==> src/rtl/multiplier_bist.sv <==
// Built-in self-test for a 4x4 combinational multiplier: sweeps all 256 operand
// pairs and checks each captured product against a 4-cycle shift-add reference.
module multiplier_bist #(
    parameter int SETTLE      = 1,
    parameter bit STOP_ON_ERR = 1'b0
) (
    input  logic       CLK,
    input  logic       RST,
    input  logic       start,
    input  logic [7:0] p_in,
    output logic [3:0] a_out,
    output logic [3:0] b_out,
    output logic       busy,
    output logic       done,
    output logic       pass,
    output logic [8:0] err_count,
    output logic       first_err_valid,
    output logic [7:0] first_err_addr
);

    typedef enum logic [2:0] {IDLE, DRIVE, CALC, CHECK, DONE} state_t;

    localparam logic [3:0] SETTLE_LAST = 4'(SETTLE - 1);

    state_t     state_q, state_d;
    logic [7:0] idx_q, idx_d;
    logic [3:0] settle_q, settle_d;
    logic [1:0] calc_q, calc_d;
    logic [7:0] p_cap_q, p_cap_d;
    logic [7:0] acc_q, acc_d;
    logic [7:0] mcand_q, mcand_d;
    logic [3:0] mplier_q, mplier_d;
    logic       busy_q, busy_d;
    logic       done_q, done_d;
    logic       pass_q, pass_d;
    logic [8:0] err_q, err_d;
    logic       fev_q, fev_d;
    logic [7:0] fea_q, fea_d;
    logic       mismatch;

    assign mismatch = (p_cap_q != acc_q);

    always_comb begin
        state_d  = state_q;
        idx_d    = idx_q;
        settle_d = settle_q;
        calc_d   = calc_q;
        p_cap_d  = p_cap_q;
        acc_d    = acc_q;
        mcand_d  = mcand_q;
        mplier_d = mplier_q;
        busy_d   = busy_q;
        done_d   = done_q;
        pass_d   = pass_q;
        err_d    = err_q;
        fev_d    = fev_q;
        fea_d    = fea_q;
        case (state_q)
            IDLE, DONE: begin
                if (start) begin
                    state_d  = DRIVE;
                    idx_d    = 8'd0;
                    settle_d = 4'd0;
                    err_d    = 9'd0;
                    fev_d    = 1'b0;
                    fea_d    = 8'd0;
                    busy_d   = 1'b1;
                    done_d   = 1'b0;
                    pass_d   = 1'b0;
                end
            end
            DRIVE: begin
                // p_in is only trusted once operands have been held SETTLE cycles
                if (settle_q == SETTLE_LAST) begin
                    p_cap_d  = p_in;
                    acc_d    = 8'd0;
                    mcand_d  = {4'b0, idx_q[7:4]};
                    mplier_d = idx_q[3:0];
                    calc_d   = 2'd0;
                    state_d  = CALC;
                end else begin
                    settle_d = settle_q + 4'd1;
                end
            end
            CALC: begin
                if (mplier_q[0])
                    acc_d = acc_q + mcand_q;
                mcand_d  = mcand_q << 1;
                mplier_d = mplier_q >> 1;
                calc_d   = calc_q + 2'd1;
                if (calc_q == 2'd3)
                    state_d = CHECK;
            end
            CHECK: begin
                if (mismatch) begin
                    err_d = err_q + 9'd1;
                    if (!fev_q) begin
                        fev_d = 1'b1;
                        fea_d = idx_q;
                    end
                end
                if (idx_q == 8'hFF || (STOP_ON_ERR && mismatch)) begin
                    state_d = DONE;
                    busy_d  = 1'b0;
                    done_d  = 1'b1;
                    pass_d  = (err_d == 9'd0);
                end else begin
                    idx_d    = idx_q + 8'd1;
                    settle_d = 4'd0;
                    state_d  = DRIVE;
                end
            end
            default: state_d = IDLE;
        endcase
    end

    always_ff @(posedge CLK) begin
        if (RST) begin
            state_q  <= IDLE;
            idx_q    <= 8'd0;
            settle_q <= 4'd0;
            calc_q   <= 2'd0;
            p_cap_q  <= 8'd0;
            acc_q    <= 8'd0;
            mcand_q  <= 8'd0;
            mplier_q <= 4'd0;
            busy_q   <= 1'b0;
            done_q   <= 1'b0;
            pass_q   <= 1'b0;
            err_q    <= 9'd0;
            fev_q    <= 1'b0;
            fea_q    <= 8'd0;
        end else begin
            state_q  <= state_d;
            idx_q    <= idx_d;
            settle_q <= settle_d;
            calc_q   <= calc_d;
            p_cap_q  <= p_cap_d;
            acc_q    <= acc_d;
            mcand_q  <= mcand_d;
            mplier_q <= mplier_d;
            busy_q   <= busy_d;
            done_q   <= done_d;
            pass_q   <= pass_d;
            err_q    <= err_d;
            fev_q    <= fev_d;
            fea_q    <= fea_d;
        end
    end

    assign a_out           = idx_q[7:4];
    assign b_out           = idx_q[3:0];
    assign busy            = busy_q;
    assign done            = done_q;
    assign pass            = pass_q;
    assign err_count       = err_q;
    assign first_err_valid = fev_q;
    assign first_err_addr  = fea_q;

endmodule

==> config.mk <==
export PLATFORM = ihp-sg13g2
export DESIGN_NAME = multiplier_bist
export DESIGN_NICKNAME = d
export VERILOG_FILES = /design/src/rtl/multiplier_bist.sv
export SDC_FILE = /design/constraint.sdc
export NUM_CORES = 1
export LEC_CHECK = 0
export ABC_AREA = 0
export BUFFER_PORTS_ARGS = -buffer_cell sg13g2_buf_4
export CAP_MARGIN = 10
export CELL_PAD_IN_SITES_DETAIL_PLACEMENT = 1
export CELL_PAD_IN_SITES_GLOBAL_PLACEMENT = 1
export CORE_MARGIN = 35
export CORE_UTILIZATION = 43
export CTS_BUF_LIST = sg13g2_buf_8
export CTS_CLUSTER_DIAMETER = 40
export DETAILED_ROUTE_END_ITERATION = 8
export MAX_ROUTING_LAYER = Metal4
export PLACE_DENSITY_LB_ADDON = 0.1
export SLEW_MARGIN = 20
export SYNTH_ARGS = -nofsm -noshare
export SYNTH_HDL_FRONTEND = slang
export SYNTH_SLANG_ARGS = --single-unit
==> constraint.sdc <==
create_clock -name CLK -period 1.32 [get_ports CLK]
set_input_delay 0 -clock CLK [delete_from_list [all_inputs] [get_ports CLK]]
set_output_delay 0 -clock CLK [all_outputs]
set_load 0.02 [all_outputs]
### Yosys cells after proc, flatten, opt, wreduce, memory -nomap -nowiden

Index checks and enable logic that the tools add are counted.

* register bits after elaboration: 66
* input port bits: 11
* output and inout bits: 29
* word-level logic and storage cells: 90

* $add $sub $neg: 5
* eq/ne operators: 16
* mux-type cells: 38
* reduce and logical (&&, ||, !) cells: 17

Operator list (number)
* $pmux 8 s2: 4
* $mux 8: 7
* $mux 9: 3
* $ne 2x2->1 const B: 9
* $pmux 9 s2: 1
* $mux 4: 4
* $reduce_and 3->1: 5
* $mux 3: 4
* $pmux 3 s4: 1
* $pmux 4 s3: 1
* $add 9x1->9 const B: 1
* $logic_not 9->1: 1
* $add 8x1->8 const B: 1
* $add 8x8->8: 1
* $eq 8x8->1 const B: 1
* $ne 8x8->1: 1
* $pmux 1 s2: 4
* $pmux 4 s2: 1
* $reduce_and 4->1: 2
* $eq 3x2->1 const B: 2
* $mux 1: 6
* $reduce_and 2->1: 3
* $add 4x1->4 const B: 1
* $logic_not 4->1: 1
* 10 further kinds: 11

### Depth between registers and ports, before layout

Gate-level depths: netlist (run 1).

* depth after elaboration: 6
* mapped depth: 8

### Worst setup path after synthesis (run 1)

No wires, ideal clock.

* path kind: reg-to-reg
* start: register acc_q[1]
* end: register acc_q[7]
* arrival: 1186 ps
* data required time: 1196 ps
* setup slack: 10 ps
* cell stages (with the launch flop): 8
* buffers on the path: 0
* clock period less this slack: 1310 ps
* cells stage by stage: dfrbpq_1 > nand2_1 > a221oi_1 > nor4_1 > nor3_2 > a21o_1 > a22oi_1 > or4_1

* word-level cells in the longest chain between the ends: 3

Ends and longest elaborated chain
* from (decl): line 30 `logic [7:0] acc_q, acc_d;`
* from (signal assigned): line 124 `acc_q <= 8'd0;`
* from (signal assigned): line 139 `acc_q <= acc_d;`
* $add 8x8->8: line 87 `acc_d = acc_q + mcand_q;`
* $mux 8: line 86 `if (mplier_q[0])`
* $pmux 8 s2: line 58 `case (state_q)`

No other way between the ends. The select of a mux whose other input is x is not followed.
A chain may end at the register's enable or synchronous reset.

### Worst setup path in the final report (run 1)

* start: register acc_q[2]
* end: register acc_q[5]

The elaborated chain is that of the path after synthesis.

==> results.py, run 1 <==
metrics = {
    "die": {
        "start_util_pct": 45.2,
        "dieWidth_um": 193,
        "n_tap_cell": 0,
        "io_pins": 40,
        "core_area_sq_mm": 0.0144,
        "fp-row-count": 31,
        "die_h_um": 193,
        "dieArea_sq_mm": 0.0373,
    },
    "power_and_ir_drop": {
        "total_power_uw": 4980,
        "powerDensity_mw_per_mm2": 551,
        "p_leak_uw": 0.313,
        "vdd_drop_max_v": 0.00698,
    },
    "cts": {
        "cts_tree": "done",
        "cts.clk_slew.worst_paths_ps": 30,
        "cts_buffers": 17,
        "clock_latency_ps": 230,
        "clockRootBuffer": "buf_8",
        "ctsHtreeMaxLevel": 4,
        "cts.sinks": 66,
        "cts_buffer_depth": 2,
    },
    "global_route": {
        "grt_pass1_wl_um": 25900,
        "antenna_found_initial": 0,
        "grt_max_degree": 17,
        "grt_pass1_vias": 3804,
        "track_usage_pct": 8.40,
        "grt_overflow": 0,
    },
    "setup_path": {
        "start_kind": "flop",
        "arrival_ps": 1520,
        "required_ps": 1410,
        "crit_type": "reg2reg",
        "critical_path.max_fanout": 7,
        "end_kind": "flop",
    },
    "synthesis": {
        "synthDistinctLibCells": 33,
        "synth_simple_gate_area_share_pct": 25.0,
        "ys_seq_area_share_pct": 49.7,
        "yosysWarnings": 1,
        "yosys-top-cells-count": "dfrbpq_1 (66), nand2_1 (48), nor2_1 (45)",
        "synthXorXnorAreaFrac_pct": 4.68,
        "synth_top_area_share_pct": 49.7,
        "synth_comb_area_leader": "simple AND/OR/NAND/NOR gates",
        "synth-seq-cells": 66,
        "syn-mean-instance-area_sq_um": 15.6,
        "synth_area_sq_mm": 0.00651,
        "synth_mux_area_share_pct": 0.558,
        "synth-compound-area-share_pct": 15.3,
        "syn_inst": 416,
        "yosysTopAreaCell": "dfrbpq_1",
        "synthFlopType": "dfrbpq_1",
        "yosysMostFrequentCell": "dfrbpq_1",
        "ys_top_cells_by_area": "dfrbpq_1 (50%), nand2_1 (5.4%), a21oi_1 (5.0%)",
    },
    "route": {
        "route.metal3.wl_um": 6490,
        "wl_metal4_um": 608,
        "viasPerCell": 5.79,
        "avgRoutedWirePerCell_um": 27.5,
        "first_iter_violations": 189,
        "wl_metal2_um": 10700,
        "via_count": 3748,
        "drc": 0,
        "antenna_left": 0,
        "wirelength_um": 17800,
        "first_pass_iters": 4,
    },
    "timing": {
        "final.setup_skew_ps": 6.46,
        "drv_slew": 0,
        "final.period_utilization_pct": 108,
        "setup_viol": 12,
        "relSlewSlack_pct": 89.9,
        "final_hold_viol_count": 0,
        "finalWorstSetupSlack_ps": -112,
        "fanout_violations": 1,
        "tns_ps": -829,
        "fin_hold_ws_ps": 77.5,
        "tightest_slew_ps": 252,
        "min_period_ps": 1430,
        "fmax_mhz": 698,
        "grt_setup_unrepaired": "true",
    },
    "placed_design": {
        "dp_hpwl_um": 12200,
        "gp_congestion": 0.609,
        "io_buffers": 39,
    },
    "run": {
        "maxCapViolCount": 0,
    },
    "layout": {
        "area_growth_pct": 38.9,
        "diodes": 0,
        "drive_above_1_share_pct": 19.0,
        "regArea_sq_mm": 0.00325,
        "nets": 646,
        "n_fill_cell": 1003,
        "multi_input_area_sq_mm": 0.00310,
    },
    "outcome": {
        "violations": "max-fanout violations, negative setup slack",
        "status": "complete, but fails checks",
    },
    "min_path": {
        "min_path_type": "in2reg",
    },
}
final timing paths:
kind | from | to | slack [ps] | cells past startpoint
hold / removal | start | state_q[2] | 80 | 4
setup / recovery | acc_q[2] | acc_q[5] | -110 | 9
hold reg to reg | pass | pass | 320 | 2
setup reg to reg | acc_q[2] | acc_q[5] | -110 | 9
flip-flops by register name, summed over array words and instances, names as in the netlist:
name,count
err_count,9
acc_q,8
first_err_addr,8
idx_q,8
mcand_q,8
p_cap_q,8
mplier_q,4
settle_q,4
state_q,3
calc_q,2
busy,1
done,1
first_err_valid,1
pass,1
cell type report:
class	instances	share of cell area, %
flip-flops and latches	66	35.9
multi-input cells	309	34.3
repair buffers	157	18.1
tie cells	66	5.30
clock buffers	17	4.44
inverters	18	1.08
clock inverters	14	0.843
logic make-up (layout without fill, tap and decap cells):
kind of cell,count (synthesis),in the layout
multiplexers,2,2
other,1,66
flip-flops,66,66
AO/OA/AOI/OAI,101,101
XOR/XNOR,21,21
buffers and inverters,40,206
AND/OR/NAND/NOR,185,185
where the power goes:
group	internal, uW	switching (uW)	total (uW)
sequential	2800	40.7	2840
clock	968	648	1620
combinational	206	321	528
critical path, stage by stage (launching register included):
cell,delay (ps)
dfrbpq_2,210
buf_1,80
nand3_1,40
nand3b_1,160
buf_1,130
or4_1,170
a22oi_1,110
xnor2_1,140
nand2_1,90
a221oi_1,150
stage by stage:
| stage | cells | area (sq um) | utilization [%] | worst slack (ps) |
|---|---|---|---|---|
| global route | 647 | 9040 | 62.8 | -221 |
| CTS | 628 | 8740 | 60.7 | -39.8 |
| detailed placement | 579 | 7960 | 55.3 | -118 |
| global placement | 579 | 7960 | 55.3 | -32.4 |
| floorplan | 481 | 6980 | - | 10.2 |
| finish | 647 | 9040 | 62.8 | -112 |
layout by cell type, fill, tap and decap left out, types with 4 or more instances in the layout:
master         count
nor4_2             5
dlygate4sd3_1      8
a221oi_1           4
dfrbpq_2           9
nand3b_1           4
nand2b_1           6
xnor2_1           15
nor2b_1            4
buf_2             18
inv_1             32
nand2_2            7
nor3_1            23
o21ai_1           35
buf_8             23
nor2_1            39
nand2_1           42
buf_4             41
nor2_2             6
buf_1             84
a21oi_1           33
nand3_1           14
tiehi             66
dfrbpq_1          57
nor3_2             8
or4_1              4
a22oi_1           22
xor2_1             6
nand4_1            7
a21oi_2            4
and2_1             7
per-layer routing:
metal   track usage, %  share of wire, %
Metal4          0.0591               3.4
Metal5               -                 0
Metal3            8.48                36
Metal2            16.7                60
what timing repair did:
item / CTS / global route
setup endpoints to repair: 19 / 46
resized for setup: 19 / 33
pin swaps: 19 / 40
hold buffers: 8 / 0
setup buffers: 12 / 32
hold endpoints to repair: 8 / 0
Power figures use the tool's default switching activity.
==> inputs of run 2 (changes only) <==
--- a/config.mk
+++ b/config.mk
@@ -5,13 +5,13 @@
 export SDC_FILE = /design/constraint.sdc
 export NUM_CORES = 1
 export LEC_CHECK = 0
-export ABC_AREA = 0
+export ABC_AREA = 1
 export BUFFER_PORTS_ARGS = -buffer_cell sg13g2_buf_4
 export CAP_MARGIN = 10
 export CELL_PAD_IN_SITES_DETAIL_PLACEMENT = 1
 export CELL_PAD_IN_SITES_GLOBAL_PLACEMENT = 1
 export CORE_MARGIN = 35
-export CORE_UTILIZATION = 43
+export CORE_UTILIZATION = 42
 export CTS_BUF_LIST = sg13g2_buf_8
 export CTS_CLUSTER_DIAMETER = 40
 export DETAILED_ROUTE_END_ITERATION = 8
==> run 2 against run 1 <==
Against the previous run: the run still ends with max-fanout violations, negative setup slack unresolved; hold slack better by 19 ps; clock skew is 2.8 ps higher; final cell count fell by 0.46%; combinational power increased by 33%; sequential share of layout area rose by 1.6 points; non-clock buffer count down 11; global-route usage decreased by 0.43 points; register-to-register slack lost 120 ps; maximum frequency decreased by 7.6%; synthesized area decreased by 5.6%; critical endpoint is now acc_q[2].
==> results.py, run 2 <==
metrics = {
    "setup_path": {
        "arrival_ps": 1650,
        "critical_path.max_fanout": 2,
        "crit_type": "reg2reg",
        "end_kind": "flop",
        "required_ps": 1420,
        "start_kind": "flop",
    },
    "timing": {
        "fanout_violations": 1,
        "final.period_utilization_pct": 117,
        "final_hold_viol_count": 0,
        "fmax_mhz": 645,
        "relSlewSlack_pct": 91.6,
        "setup_viol": 6,
        "grt_setup_unrepaired": "true",
        "tns_ps": -687,
        "tightest_slew_ps": 212,
        "final.setup_skew_ps": 9.25,
        "drv_slew": 0,
        "min_period_ps": 1550,
        "finalWorstSetupSlack_ps": -230,
    },
    "global_route": {
        "grt_use_metal4_pct": 0,
        "grt_util_metal3_pct": 7.85,
        "global_route.usage.metal2_pct": 16.1,
        "grt_max_degree": 17,
        "track_usage_pct": 7.98,
        "antenna_found_initial": 0,
        "grt_pass1_vias": 3584,
        "globalRoute.busiestLayer": "Metal2",
        "grt_overflow": 0,
        "grt_pass1_wl_um": 24100,
    },
    "layout": {
        "nets": 642,
        "area_growth_pct": 40.6,
        "design_area_sq_mm": 0.00864,
        "diodes": 0,
        "n_fill_cell": 1021,
        "layout_commonest_cell": "buf_1",
        "drive_above_1_share_pct": 17.5,
        "final_core_util_pct": 61.2,
        "largest_reg_flops": 9,
        "layout_common_cells": "buf_1 (90), tiehi (66), inv_1 (60), dfrbpq_1 (58), nand2_1 (56)",
    },
    "die": {
        "n_tap_cell": 0,
        "dieWidth_um": 191,
        "start_util_pct": 43.5,
        "dieArea_sq_mm": 0.0365,
        "core_area_sq_mm": 0.0141,
        "io_pins": 40,
        "fp-row-count": 31,
        "die_h_um": 191,
    },
    "synthesis": {
        "synthDistinctLibCells": 25,
        "yosysTopAreaCell": "dfrbpq_1",
        "yosysMostFrequentCell": "nand2_1",
        "syn_inst": 412,
        "syn-mean-instance-area_sq_um": 14.9,
        "synthFlopType": "dfrbpq_1",
        "ys_top_cells_by_area": "dfrbpq_1 (53%), nand2_1 (8.4%), a21oi_1 (7.1%)",
        "yosysWarnings": 1,
        "synth-seq-cells": 66,
        "yosys-top-cells-count": "nand2_1 (71), dfrbpq_1 (66), a21oi_1 (48)",
        "synth_area_sq_mm": 0.00614,
        "ys_seq_area_share_pct": 52.6,
        "synth_top_area_share_pct": 52.6,
    },
    "power_and_ir_drop": {
        "vdd_drop_max_v": 0.0113,
        "p_leak_uw": 0.313,
        "powerDensity_mw_per_mm2": 605,
    },
    "route": {
        "avgRoutedWirePerCell_um": 24.3,
        "antenna_left": 0,
        "viasPerCell": 5.40,
        "wirelength_um": 15700,
        "first_iter_violations": 161,
        "drc": 0,
        "first_pass_iters": 4,
        "via_count": 3479,
    },
    "cts": {
        "ctsHtreeMaxLevel": 4,
        "cts.clk_slew.worst_paths_ps": 30,
        "cts_buffers": 17,
        "cts_tree": "done",
        "clock_latency_ps": 230,
        "cts.sinks": 66,
        "cts_buffer_depth": 2,
        "clockRootBuffer": "buf_8",
    },
    "outcome": {
        "status": "complete, but fails checks",
        "violations": "max-fanout violations, negative setup slack",
    },
    "placed_design": {
        "io_buffers": 39,
        "gp_congestion": 0.602,
        "dpl_cell_area_sq_mm": 0.00771,
        "dp_hpwl_um": 11500,
    },
    "run": {
        "maxCapViolCount": 0,
    },
    "min_path": {
        "min_path_type": "in2reg",
    },
}
==> run 2: routing by layer <==
metal | vias up | routed length (um)
Metal5 | - | 0
Metal4 | 0 | 259
Metal3 | 52 | 5870
Metal2 | 1612 | 9530
Metal1 | 1815 | -
==> run 2: what timing repair did <==
| item | 4_1_cts | 5_1_grt |
|---|---|---|
| setup endpoints to repair | 20 | 37 |
| pin swaps | 7 | 16 |
| setup buffers | 13 | 6 |
| cloned | 0 | 0 |
| hold buffers | 8 | 0 |
| hold endpoints to repair | 8 | 0 |
| gates resized for setup | 21 | 23 |
==> run 2: cells by family (layout without fill, tap and decap cells) <==
group	after synthesis	after routing	synth area share, %
AO/OA/AOI/OAI	87	87	13.6
AND/OR/NAND/NOR	184	184	24.4
XOR/XNOR	16	16	3.78
other	1	66	0.118
flip-flops	66	66	52.6
buffers and inverters	58	225	5.52
==> run 2: final cells by class <==
cell class / instances / area (sq um) / area share [%]
Multi-Input combinational cell: 287 / 2710 / 31.3
Timing Repair Buffer: 146 / 1470 / 17.0
Clock buffer: 17 / 401 / 4.64
Tie cell: 66 / 479 / 5.54
Clock inverter: 15 / 81.6 / 0.945
Sequential cell: 66 / 3250 / 37.6
Inverter: 47 / 259 / 3.00
==> run 2: final timing paths <==
path,start,end,slack (ps),depth (start not counted)
max,acc_q[1],acc_q[2],-230,15
min,RST,err_count[1],100,3
min reg2reg,first_err_addr[4],first_err_addr[4],290,2
max reg2reg,acc_q[1],acc_q[2],-230,15
==> run 2: through the flow <==
| stage | cells | power, uW | hold WS (ps) | setup WS [ps] |
|---|---|---|---|---|
| 2_1_floorplan | 477 | 3290 | 141 | 1.38 |
| 3_3_place_gp | 585 | 3530 | 207 | -93.7 |
| 3_5_place_dp | 585 | 3550 | 217 | -169 |
| 4_1_cts | 638 | 5200 | 90.9 | -93.8 |
| 5_1_grt | 644 | 5430 | 95.7 | -316 |
| 6_report | 644 | 5230 | 96.7 | -230 |
==> run 2: critical path, cell delays in order, from the launching register on <==
cell      delay (ps)
dfrbpq_2         190
buf_2             80
xnor2_1          130
nor2_2            80
nor2b_2           70
buf_1             80
buf_1            100
buf_1            100
buf_1             70
buf_1             60
buf_1             70
buf_1             60
buf_1             70
xnor2_1          100
nand2_2           70
a21oi_2           70
==> run 2: where the power goes <==
part / switching (uW) / internal, uW / total (uW)
Sequential: 52.7 / 2870 / 2920
Clock: 635 / 970 / 1610
Combinational: 440 / 264 / 704
==> inputs of run 3 (changes only) <==
--- a/config.mk
+++ b/config.mk
@@ -17,6 +17,7 @@
 export DETAILED_ROUTE_END_ITERATION = 8
 export MAX_ROUTING_LAYER = Metal4
 export PLACE_DENSITY_LB_ADDON = 0.1
+export SKIP_CTS_REPAIR_TIMING = 1
 export SLEW_MARGIN = 20
 export SYNTH_ARGS = -nofsm -noshare
 export SYNTH_HDL_FRONTEND = slang
==> run 3 against run 2 <==
Against the previous run: clock power about the same; sequential share of layout area increased by 0.66 points; the run still ends with max-fanout violations, negative setup slack unresolved; largest cell class unchanged; register-to-register slack improved by 110 ps.
==> results.py, run 3 (same netlist as run 2, synthesis figures left out) <==
metrics = {
    "timing": {
        "drv_slew": 0,
        "tightest_slew_ps": 196,
        "relSlewSlack_pct": 92.2,
        "min_period_ps": 1440,
        "fmax_mhz": 697,
        "final.setup_skew_ps": 3.65,
        "final.period_utilization_pct": 109,
        "final_hold_viol_count": 0,
        "finalWorstSetupSlack_ps": -115,
        "setup_viol": 5,
        "fanout_violations": 1,
        "grt_setup_unrepaired": "true",
    },
    "route": {
        "wirelength_um": 15000,
        "avgRoutedWirePerCell_um": 23.8,
        "antenna_left": 0,
        "viasPerCell": 5.30,
        "via_count": 3336,
        "drc": 0,
        "first_iter_violations": 172,
        "first_pass_iters": 4,
    },
    "setup_path": {
        "critical_path.max_fanout": 2,
        "crit_chain": "nand3_1, nor2b_1, nand2_2, nor2_2, nand2_2, nand2_2, nand2_2, a21oi_1, nand3_1, nor2b_1, nand3_1, nor2b_1, nand3_1, a21oi_1",
        "end_kind": "flop",
        "timing.rr.start": "idx_q[2]",
        "r2r_cells": 14,
        "required_ps": 1420,
        "cp_slowest_cell": "dfrbpq_2",
        "reg2reg_slack_ps": -120,
        "start_kind": "flop",
        "cp_top_family": "simple AND/OR/NAND/NOR gates",
        "arrival_ps": 1540,
        "critical-path-max-stage-delay_ps": 180,
        "crit_end": "pass",
        "cp_num_buf_inv": 0,
        "rr_endpoint": "pass",
        "crit_start": "idx_q[2]",
        "cp_num_cells": 14,
        "crit_type": "reg2reg",
    },
    "die": {
        "dieArea_sq_mm": 0.0365,
        "io_pins": 40,
        "start_util_pct": 43.5,
        "dieWidth_um": 191,
        "fp-row-count": 31,
        "n_tap_cell": 0,
        "core_area_sq_mm": 0.0141,
        "die_h_um": 191,
    },
    "cts": {
        "clockRootBuffer": "buf_8",
        "cts.clk_slew.worst_paths_ps": 30,
        "cts_tree": "done",
        "cts.sinks": 66,
        "ctsHtreeMaxLevel": 4,
        "clock_latency_ps": 230,
        "cts_buffers": 17,
        "cts_buffer_depth": 2,
    },
    "power_and_ir_drop": {
        "switchingPower_uw": 1100,
        "vdd_drop_max_v": 0.00895,
        "p_leak_uw": 0.324,
        "clockPowerShare_pct": 30.5,
        "p_int_uw": 4100,
        "total_power_uw": 5200,
        "swShare_pct": 21.2,
        "combPwrFrac_pct": 13.3,
        "p_seq_share_pct": 56.2,
        "powerDensity_mw_per_mm2": 612,
    },
    "run": {
        "maxCapViolCount": 0,
    },
    "global_route": {
        "track_usage_pct": 7.54,
        "grt_pass1_vias": 3459,
        "antenna_found_initial": 0,
        "grt_overflow": 0,
        "grt_max_degree": 17,
        "grt_pass1_wl_um": 22800,
    },
    "placed_design": {
        "gp_congestion": 0.602,
        "dp_cells": 585,
        "io_buffers": 39,
        "dp_hpwl_um": 11500,
    },
    "layout": {
        "regArea_sq_mm": 0.00325,
        "multi_input_area_sq_mm": 0.00268,
        "n_fill_cell": 1011,
        "nets": 628,
        "diodes": 0,
        "layout_common_cells": "buf_1 (79), tiehi (66), inv_1 (60), nand2_1 (60), dfrbpq_1 (55)",
        "layout_commonest_cell": "buf_1",
        "largest_reg_flops": 9,
        "area_growth_pct": 38.5,
        "fin_cells": 630,
        "drive_above_1_share_pct": 17.1,
    },
    "min_path": {
        "holdPathStages": 3,
        "min_path_type": "in2reg",
    },
    "outcome": {
        "violations": "max-fanout violations, negative setup slack",
        "status": "complete, but fails checks",
    },
}
==> run 3: cell type report <==
type	instances	share of cell area (%)
sequential	66	38.2
tie	66	5.63
multi-input combinational	287	31.5
timing repair buffer	132	15.9
clock buffer	17	4.71
inverter	47	3.05
clock inverter	15	0.960
==> run 3: power by group through the flow <==
stage / Combinational (uW) / Sequential, uW / Clock [uW]
final: 690 / 2920 / 1590
after global routing: 769 / 2930 / 1700
after CTS: 612 / 2920 / 1620
after detailed placement: 610 / 2940 / 0
after global placement: 590 / 2940 / 0
after floorplan: 350 / 2940 / 0
==> run 3: tightest hold or removal path, cell delays in order <==
cell and delay (ps):
buf_4 60, o21ai_1 100, a21oi_1 40
==> run 3: routing by layer <==
| layer | GRT usage [%] | wire length (um) | up-vias |
|---|---|---|---|
| Metal2 | 15.0 | 9120 | 1524 |
| Metal5 | - | 0 | - |
| Metal1 | - | - | 1786 |
| Metal4 | 0 | 171 | 0 |
| Metal3 | 7.60 | 5690 | 26 |
==> run 3: worst min path at each step <==
stage / start / to / slack, ps
floorplan: p_in[7] / p_cap_q[7] / 140
global placement: p_in[3] / p_cap_q[3] / 210
detailed placement: p_in[3] / p_cap_q[3] / 220
CTS: p_in[3] / p_cap_q[3] / -30
global route: p_in[7] / p_cap_q[7] / -4
finish: p_in[7] / p_cap_q[7] / 7
==> run 3: metrics by stage <==
stage	setup slack, ps	setup TNS [ps]	instance area [sq um]	utilization, %	hold WS [ps]
floorplan	1.38	0	6620	-	141
global placement	-93.7	-221	7710	54.6	207
detailed placement	-169	-1120	7710	54.6	217
CTS	-184	-1400	8190	58.0	-30.2
global route	-265	-1290	8510	60.2	-4.22
finish	-115	-397	8510	60.2	7.34
